<file path="config.mk">
export PLATFORM = asap7
export DESIGN_NAME = pulse_peak_detector
export DESIGN_NICKNAME = d
export VERILOG_FILES = /design/src/rtl/pulse_peak_detector.sv
export SDC_FILE = /design/constraint.sdc
export NUM_CORES = 1
export LEC_CHECK = 0
export ABC_AREA = 1
export BUFFER_PORTS_ARGS = -buffer_cell BUFx2_ASAP7_75t_R
export CORE_ASPECT_RATIO = 0.5
export CORE_MARGIN = 1.2
export CORE_UTILIZATION = 25
export CORNER = BC
export CTS_CLUSTER_SIZE = 8
export DETAILED_ROUTE_END_ITERATION = 8
export GPL_ROUTABILITY_DRIVEN = 0
export SYNTH_ARGS = -nofsm -noshare
export SYNTH_HDL_FRONTEND = slang
export SYNTH_SLANG_ARGS = --single-unit
</file>
<file path="constraint.sdc">
# times in ps, capacitances in fF
create_clock -name clk -period 710 [get_ports clk]
set_clock_uncertainty 15 [all_clocks]
set_input_delay 213 -clock clk [delete_from_list [all_inputs] [get_ports clk]]
set_output_delay 213 -clock clk [all_outputs]
set_load 3 [all_outputs]
</file>
<file path="src/rtl/pulse_peak_detector.sv">
// pulse_peak_detector
//   Sits after the shaping filter. Watches the signed shaped stream for pulses
//   above a threshold, captures the peak amplitude and the free-running
//   timestamp of the peak sample, flags pile-up (re-rise or timeout), and
//   presents one event per pulse on a valid/ready output register.
//
// Optional feature macro: PULSE_PEAK_BASELINE_EN
//   defined   : slow IIR baseline tracker (updates only while idle) is
//               subtracted from IN with 16-bit saturation; PEAK is corrected.
//   undefined : x = IN, no baseline logic, PEAK is the raw sample.
//
// Ports
//   clk       in   1     single clock, posedge
//   reset     in   1     synchronous, active-low
//   IN        in   16    shaped sample, two's complement
//   THR       in   16    signed threshold, compared every clock
//   READY     in   1     downstream accepts when VALID & READY
//   VALID     out  1     event present
//   PEAK      out  16    signed peak amplitude
//   TSTAMP    out  TS_W  timestamp counter value at the peak sample
//   PILEUP    out  1     re-rise seen or MAX_LEN timeout hit
//   OVERFLOW  out  1     sticky: an event was dropped while VALID was held
//
// state | meaning
// ------+-------------------------------------------------------------
// IDLE  | waiting for x > THR (baseline tracks here when enabled)
// RISE  | climbing; tracking max and its timestamp
// FALL  | past the peak; waiting for x <= THR or a re-rise
// HOLD  | dead time after an emit, input ignored for HOLDOFF cycles

module pulse_peak_detector #(
  parameter int HOLDOFF = 12,
  parameter int MAX_LEN = 64,
  parameter int TS_W    = 32
) (
  input  logic              clk,
  input  logic              reset,
  input  logic [15:0]       IN,
  input  logic [15:0]       THR,
  input  logic              READY,
  output logic              VALID,
  output logic [15:0]       PEAK,
  output logic [TS_W-1:0]   TSTAMP,
  output logic              PILEUP,
  output logic              OVERFLOW
);

  localparam int LEN_W = (MAX_LEN > 1) ? $clog2(MAX_LEN) : 1;
  localparam int HO_W  = $clog2(HOLDOFF + 1);

  localparam logic [1:0] S_IDLE = 2'd0;
  localparam logic [1:0] S_RISE = 2'd1;
  localparam logic [1:0] S_FALL = 2'd2;
  localparam logic [1:0] S_HOLD = 2'd3;

  logic [1:0]         state, state_n;
  logic signed [15:0] x;
  logic signed [15:0] thr_s;
  logic signed [15:0] max_r, max_n;
  logic [TS_W-1:0]    ts_cnt;
  logic [TS_W-1:0]    ts_r, ts_n;
  logic               pu_r, pu_n;
  logic [LEN_W-1:0]   len_r, len_n;
  logic [HO_W-1:0]    hold_r, hold_n;
  logic               emit;
  logic               emit_pu;

  assign thr_s = THR;

`ifdef PULSE_PEAK_BASELINE_EN
  logic signed [15:0] bl;
  logic signed [16:0] diff;
  logic signed [16:0] diff_sh;

  // Difference in 17 bits; the two top bits disagree only on 16-bit overflow.
  always_comb begin
    diff    = {IN[15], IN} - {bl[15], bl};
    diff_sh = diff >>> 4;
    if (diff[16] != diff[15])
      x = diff[16] ? 16'sh8000 : 16'sh7fff;
    else
      x = diff[15:0];
  end

  // bl moves 1/16 of the way toward IN, so the sum always stays within 16 bits.
  always_ff @(posedge clk) begin
    if (!reset)
      bl <= '0;
    else if (state == S_IDLE)
      bl <= bl + diff_sh[15:0];
  end
`else
  assign x = IN;
`endif

  always_comb begin
    state_n = state;
    max_n   = max_r;
    ts_n    = ts_r;
    pu_n    = pu_r;
    len_n   = len_r;
    hold_n  = hold_r;
    emit    = 1'b0;
    emit_pu = 1'b0;
    case (state)
      S_IDLE: begin
        if (x > thr_s) begin
          state_n = S_RISE;
          max_n   = x;
          ts_n    = ts_cnt;
          len_n   = '0;
          pu_n    = 1'b0;
        end
      end
      S_RISE, S_FALL: begin
        len_n = len_r + LEN_W'(1);
        // Timeout wins over every other transition and always flags pile-up.
        if (len_r == LEN_W'(MAX_LEN - 1)) begin
          emit    = 1'b1;
          emit_pu = 1'b1;
        end else if (state == S_RISE) begin
          if (x > max_r) begin
            max_n = x;
            ts_n  = ts_cnt;
          end else if (x < max_r) begin
            state_n = S_FALL;
          end
        end else begin
          if (x <= thr_s) begin
            emit    = 1'b1;
            emit_pu = pu_r;
          end else if (x > max_r) begin
            pu_n    = 1'b1;
            max_n   = x;
            ts_n    = ts_cnt;
            state_n = S_RISE;
          end
        end
        if (emit) begin
          state_n = S_HOLD;
          hold_n  = HO_W'(HOLDOFF - 1);
        end
      end
      S_HOLD: begin
        if (hold_r == '0)
          state_n = S_IDLE;
        else
          hold_n = hold_r - HO_W'(1);
      end
      default: state_n = S_IDLE;
    endcase
  end

  always_ff @(posedge clk) begin
    if (!reset) begin
      state  <= S_IDLE;
      max_r  <= '0;
      ts_r   <= '0;
      pu_r   <= 1'b0;
      len_r  <= '0;
      hold_r <= '0;
      ts_cnt <= '0;
    end else begin
      state  <= state_n;
      max_r  <= max_n;
      ts_r   <= ts_n;
      pu_r   <= pu_n;
      len_r  <= len_n;
      hold_r <= hold_n;
      ts_cnt <= ts_cnt + TS_W'(1);
    end
  end

  // Emit carries the registered max/ts: no emit path also updates them.
  always_ff @(posedge clk) begin
    if (!reset) begin
      VALID    <= 1'b0;
      PEAK     <= '0;
      TSTAMP   <= '0;
      PILEUP   <= 1'b0;
      OVERFLOW <= 1'b0;
    end else if (emit) begin
      if (!VALID || READY) begin
        VALID  <= 1'b1;
        PEAK   <= max_r;
        TSTAMP <= ts_r;
        PILEUP <= emit_pu;
      end else begin
        OVERFLOW <= 1'b1;
      end
    end else if (VALID && READY) begin
      VALID <= 1'b0;
    end
  end

endmodule

</file>
# Word level (Yosys, flattened, before mapping)

Index checks and enable logic that the tools add are counted.

Logic and storage cells: 101
Input port bits: 35
Register bits after elaboration: 144
Output and inout bits: 51

Add/sub/neg operators: 3
Muxes and demuxes: 45
Equality and inequality tests: 19
Bitwise gates (word level): 1
Reduce and logical (&&, ||, !) cells: 17
$lt $le $gt $ge: 4

Operator list:

| kind                                                             | number |
|---|---|
| 32-bit 2-to-1 mux                                                | 5 |
| 16-bit 2-to-1 mux                                                | 5 |
| 32-bit case mux with 2 select lines                              | 1 |
| 32-bit by 1-bit adder with 32-bit output (second input constant) | 1 |
| 16-bit > comparator                                              | 2 |
| 16-bit case mux with 2 select lines                              | 1 |
| 2-bit 2-to-1 mux                                                 | 9 |
| 1-bit 2-to-1 mux                                                 | 17 |
| 16-bit <= comparator                                             | 1 |
| 16-bit less-than comparator                                      | 1 |
| 2-bit inequality test (second input constant)                    | 8 |
| 4-bit inequality test (second input constant)                    | 4 |
| 6-bit case mux with 2 select lines                               | 1 |
| 4-bit 2-to-1 mux                                                 | 2 |
| 4-bit case mux with 2 select lines                               | 1 |
| 2-bit AND reduction                                              | 4 |
| 7-bit AND reduction                                              | 1 |
| 6-bit by 1-bit adder with 6-bit output (second input constant)   | 1 |
| 6-bit equality test (second input constant)                      | 1 |
| 6-bit 2-to-1 mux                                                 | 1 |
| 3-bit inequality test (second input constant)                    | 2 |
| 2-bit case mux with 3 select lines                               | 1 |
| 6-bit AND reduction                                              | 1 |
| 2-bit nonzero test                                               | 3 |
| 14 further kinds                                                 | 15 |

# Logic depth before layout (Yosys ltp)

Depth after elaboration: 8
Mapped depth: 16
Depth with buffers taken out: 14

# Worst setup path after synthesis

Ideal clock, no wire load.

Path kind: input-to-reg
Start: input IN[4]
End: register ts_r[11]
Setup slack: 252.1 ps
Data required time: 681.1 ps
Library setup time: 13.9 ps
Data arrival time: 429.0 ps
Stages on the path: 15
Path buffers: 3
Path through: BUFx2 -> XNOR2x2 -> NAND2x1 -> NOR2x1 -> INVx1 -> NOR2x1 -> AOI21x1 -> OAI21x1 -> AOI21x1 -> INVx2 -> NOR2x2 -> BUFx6f -> BUFx12f -> NAND3x1 -> AOI21x1

Cells in the longest elaborated chain, start to end: 6
Elaborated cells on any way between the ends: 11
Those cells by class: order compare: 3; eq/ne: 2; mux: 5; reduce/logical: 1

RTL lines:

| element                             | line     | source |
|---|---|---|
| start, declared                     | 38       | `input logic [15:0] IN,` |
| 16-bit > comparator                 | 122, 132 |  |
| 32-bit 2-to-1 mux (4 in series)     | --       |  |
| 32-bit case mux with 2 select lines | --       |  |
| end signal, assigned                | 166      | `ts_r <= ts_n;` |
| end, declared                       | 61       | `logic [TS_W-1:0] ts_r, ts_n;` |

Several ways; a longest one is shown, not always the timed one. The select of a mux whose other input is x is not followed.
A chain may end at the register's enable or synchronous reset.

# Worst setup path in the final report

Start: input IN[13]
End: register ts_r[31]

Same word-level chain as after synthesis.

==> results.rst <==
.. list-table::
   :header-rows: 1

   * - Metric
     - Value
   * - FP Rows
     - 58
   * - Run status
     - completed
   * - Number of buffers created by CTS
     - 17
   * - RR Startpoint
     - max_r[13]
   * - Transition time at the pin with the least slew margin
     - 261 ps
   * - Vias after detailed routing
     - 8,067
   * - Crit path time final
     - 506 ps
   * - Max H-tree Level
     - 4
   * - Routed wire length
     - 2210 um
   * - IO Count
     - 86
   * - Hold wc startpoint
     - pu_r
   * - CTS Buffer Depth
     - 2
   * - Cell with the largest stage delay on the worst path
     - NAND2x2_ASAP7_75t_R
   * - Wl on M2
     - 939 um
   * - Data required time at the worst endpoint
     - 734 ps
   * - Port bufs
     - 85
   * - Global-route wire length before repair
     - 3670 um
   * - Hold Fails Final Rpt
     - 0
   * - Clock tree root driver cell
     - BUFx8_ASAP7_75t_R
   * - Ordered cell list for the critical path
     - BUFx2 -> XOR2x2 -> NAND2x1 -> NOR2x1 -> INVx1 -> NOR2x1 -> NOR2x1 -> AOI21x1 -> AOI21x1 -> INVx1 -> NAND2x2 -> OAI21x1 -> AOI21x1
   * - Cell area after synthesis
     - 127 sq um
   * - Sequential element share of the synthesized area
     - 0.332
   * - Horizontal die dimension
     - 34.2 um
   * - Vias per cell
     - 6.37
   * - Pin count of the biggest net entering global routing
     - 64
   * - Remaining global-route overflow
     - 0
   * - DIE HEIGHT
     - 18.3 um
   * - WP data arrival
     - 531 ps
   * - Count of hold-fix buffers inserted at cts
     - 0
   * - Most frequent cells in the layout
     - INVx1_ASAP7_75t_R, DFFHQNx1_ASAP7_75t_R, NOR2x1_ASAP7_75t_R
   * - Clock Latency Late Sink
     - 60 ps
   * - Die Outline Area
     - 627 sq um
   * - Final Max Slew Viols
     - 0
   * - Dominant cell type by area after synthesis
     - DFFHQNx1_ASAP7_75t_R
   * - HPWL reported at the end of detailed placement
     - 1570 um
   * - Nets
     - 1,142
   * - Cell types occupying the most area after synthesis
     - DFFHQNx1_ASAP7_75t_R, OAI21x1_ASAP7_75t_R, NOR2x1_ASAP7_75t_R
   * - Max_slew headroom
     - 0.184
   * - Fraction of layout instances using a drive strength above 1
     - 0.177
   * - Utilization of the core after routing
     - 0.284
   * - Startpoint-to-endpoint class of the critical path
     - input pin to flop
   * - Worst slack at placement
     - 162 ps
   * - Lkg Pwr
     - 87.9 nW
   * - RSZ-0062 raised after global routing
     - false
   * - Startpoint types
     - input pin
   * - DRT Pass-1 Iters
     - 3
   * - Antenna violation net count after detailed routing
     - 0
   * - Count of state elements after synthesis
     - 144
   * - Maximum Capacitance Violations
     - 0
   * - Min setup slack post-route
     - 204 ps
   * - Class of the tightest hold or removal check
     - flop to flop
   * - Total routing usage reported by global routing
     - 0.0438
   * - Number of instances resized during post-cts repair
     - 0
   * - Peak fanout along the critical path
     - 48
   * - Fraction of the cycle the final worst path needs
     - 0.713
   * - Area Overhead vs Synth
     - 11.6%
   * - Vias in the first global route
     - 7,681
   * - Post-DR wirelength/cell
     - 1.74 um
   * - Setup violations, final
     - 0
   * - Synthesized instance count
     - 1,057
   * - Total M3 wirelength after detailed routing
     - 1110 um
   * - Starting density of the core
     - 0.255
   * - Distinct cells, synth
     - 32
   * - M4 Wirelength
     - 81 um
   * - Placeable core region
     - 497 sq um
   * - Slowest stage delay, CP
     - 68 ps
   * - CTS tree
     - done
   * - Number of antenna diodes
     - 0
   * - Post-detailed-route DRC marker count
     - 0
   * - Path depth of the worst reg2reg path
     - 12
   * - Warnings, synthesis
     - 1
   * - Violation count after the first detailed-route iteration
     - 156
   * - Destination of the worst hold path
     - pu_r
   * - Number of cells traversed by the worst hold path
     - 1
   * - End of the worst register-to-register path
     - ts_r[31]
   * - Sink Count
     - 144
   * - Peak supply drop
     - 3.89 mV
   * - Setup Buffers After CTS
     - 0
   * - Power density cells
     - 9140 nW/um^2
   * - Endpoint type of the worst setup path
     - flop
   * - Reg clk slew, reported paths
     - 10 ps
   * - Average cell area after synthesis
     - 0.120 sq um
   * - Synthesized Nets
     - 1,092
   * - Minimum setup slack among reg-to-reg paths
     - 330 ps
   * - Setup TNS
     - 0 ps
   * - Maximum clock frequency
     - 1970 MHz
   * - Area fraction of the dominant cell type after synthesis
     - 0.332
   * - Most common cell after layout, fill and taps aside
     - INVx1_ASAP7_75t_R
## report_power, final
group	internal [mW]	switching (mW)	total, mW
clock network	0.285	0.157	0.442
registers	0.380	0.0275	0.407
logic	0.149	0.293	0.442
total	0.813	0.478	1.29
## metal layers
metal / up-vias / part of all wire / track usage
M1: 3412 / - / -
M2: 4328 / 0.43 / 0.0994
M3: 225 / 0.50 / 0.0904
M4: 102 / 0.037 / 0.00944
M5: 0 / 0.035 / 0.0129
M6: 0 / 0 / 0
M7: - / 0 / 0
## critical path, delay by kind of cell
kind | cells | cell delay, ps
buffers and inverters | 3 | 50
AOI/OAI and AO/OA | 4 | 62
and+or+nand+nor | 5 | 127
xor gates and xnor gates | 1 | 24
## worst max-delay path by stage
stage | cells after the start | end | from
final | 13 | ts_r[31] | IN[13]
after global routing | 13 | TSTAMP[11] | IN[14]
after CTS | 14 | ts_r[31] | IN[14]
after detailed placement | 13 | TSTAMP[12] | IN[14]
after global placement | 14 | ts_r[30] | IN[14]
after floorplan | 15 | ts_r[11] | IN[4]
## through the flow
step                      power, mW  hold slack (ps)  cells  cell area (sq um)
final                          1.29             21.0   1266                141
after global routing           1.33             22.0   1266                141
after CTS                      1.30             20.7   1266                141
after detailed placement      0.864             20.3   1234                133
after global placement        0.863             20.4   1234                133
after floorplan               0.817             19.0   1057                127
## cell usage after synthesis
library cell,instances
AND3x1_ASAP7_75t_R,77
INVx2_ASAP7_75t_R,3
BUFx12f_ASAP7_75t_R,2
NAND2x1_ASAP7_75t_R,70
XNOR2x1_ASAP7_75t_R,7
BUFx4f_ASAP7_75t_R,3
NOR3x1_ASAP7_75t_R,3
OAI22x1_ASAP7_75t_R,3
AOI21x1_ASAP7_75t_R,83
OA21x2_ASAP7_75t_R,16
AND2x2_ASAP7_75t_R,20
BUFx3_ASAP7_75t_R,7
BUFx2_ASAP7_75t_R,48
AO21x1_ASAP7_75t_R,21
NAND3x1_ASAP7_75t_R,59
DFFHQNx1_ASAP7_75t_R,144
MAJx2_ASAP7_75t_R,1
AND5x1_ASAP7_75t_R,1
NOR2x2_ASAP7_75t_R,3
XOR2x2_ASAP7_75t_R,13
XNOR2x2_ASAP7_75t_R,8
INVx1_ASAP7_75t_R,200
OA211x2_ASAP7_75t_R,1
OR4x1_ASAP7_75t_R,2
AOI211x1_ASAP7_75t_R,2
NOR2x1_ASAP7_75t_R,126
BUFx6f_ASAP7_75t_R,3
AND4x1_ASAP7_75t_R,3
OAI21x1_ASAP7_75t_R,122
OR2x2_ASAP7_75t_R,4
OR3x1_ASAP7_75t_R,1
NAND2x2_ASAP7_75t_R,1
## final cells by class
type	instances	area [sq um]
clock buffer	22	6.77
multi-input combinational	647	70.3
fill	2239	356
clock inverter	10	1.65
timing repair buffer	94	7.39
tap	146	4.26
inverter	203	8.94
sequential	144	42.0
## registers in the layout, indices dropped and copies added (netlist names)
name	flops
pu_r	1
max_r	16
len_r	6
OVERFLOW	1
PEAK	16
VALID	1
ts_cnt	32
ts_r	32
PILEUP	1
state	2
hold_r	4
TSTAMP	32
## kinds of logic after synthesis
logic type	after synthesis	synth area share
adders and majority gates	1	0.00104
xor gates and xnor gates	28	0.0363
DFF	144	0.332
AOI/OAI and AO/OA	248	0.223
and+or+nand+nor	370	0.294
buffers and inverters	266	0.113
Power figures use the tool's default switching activity.
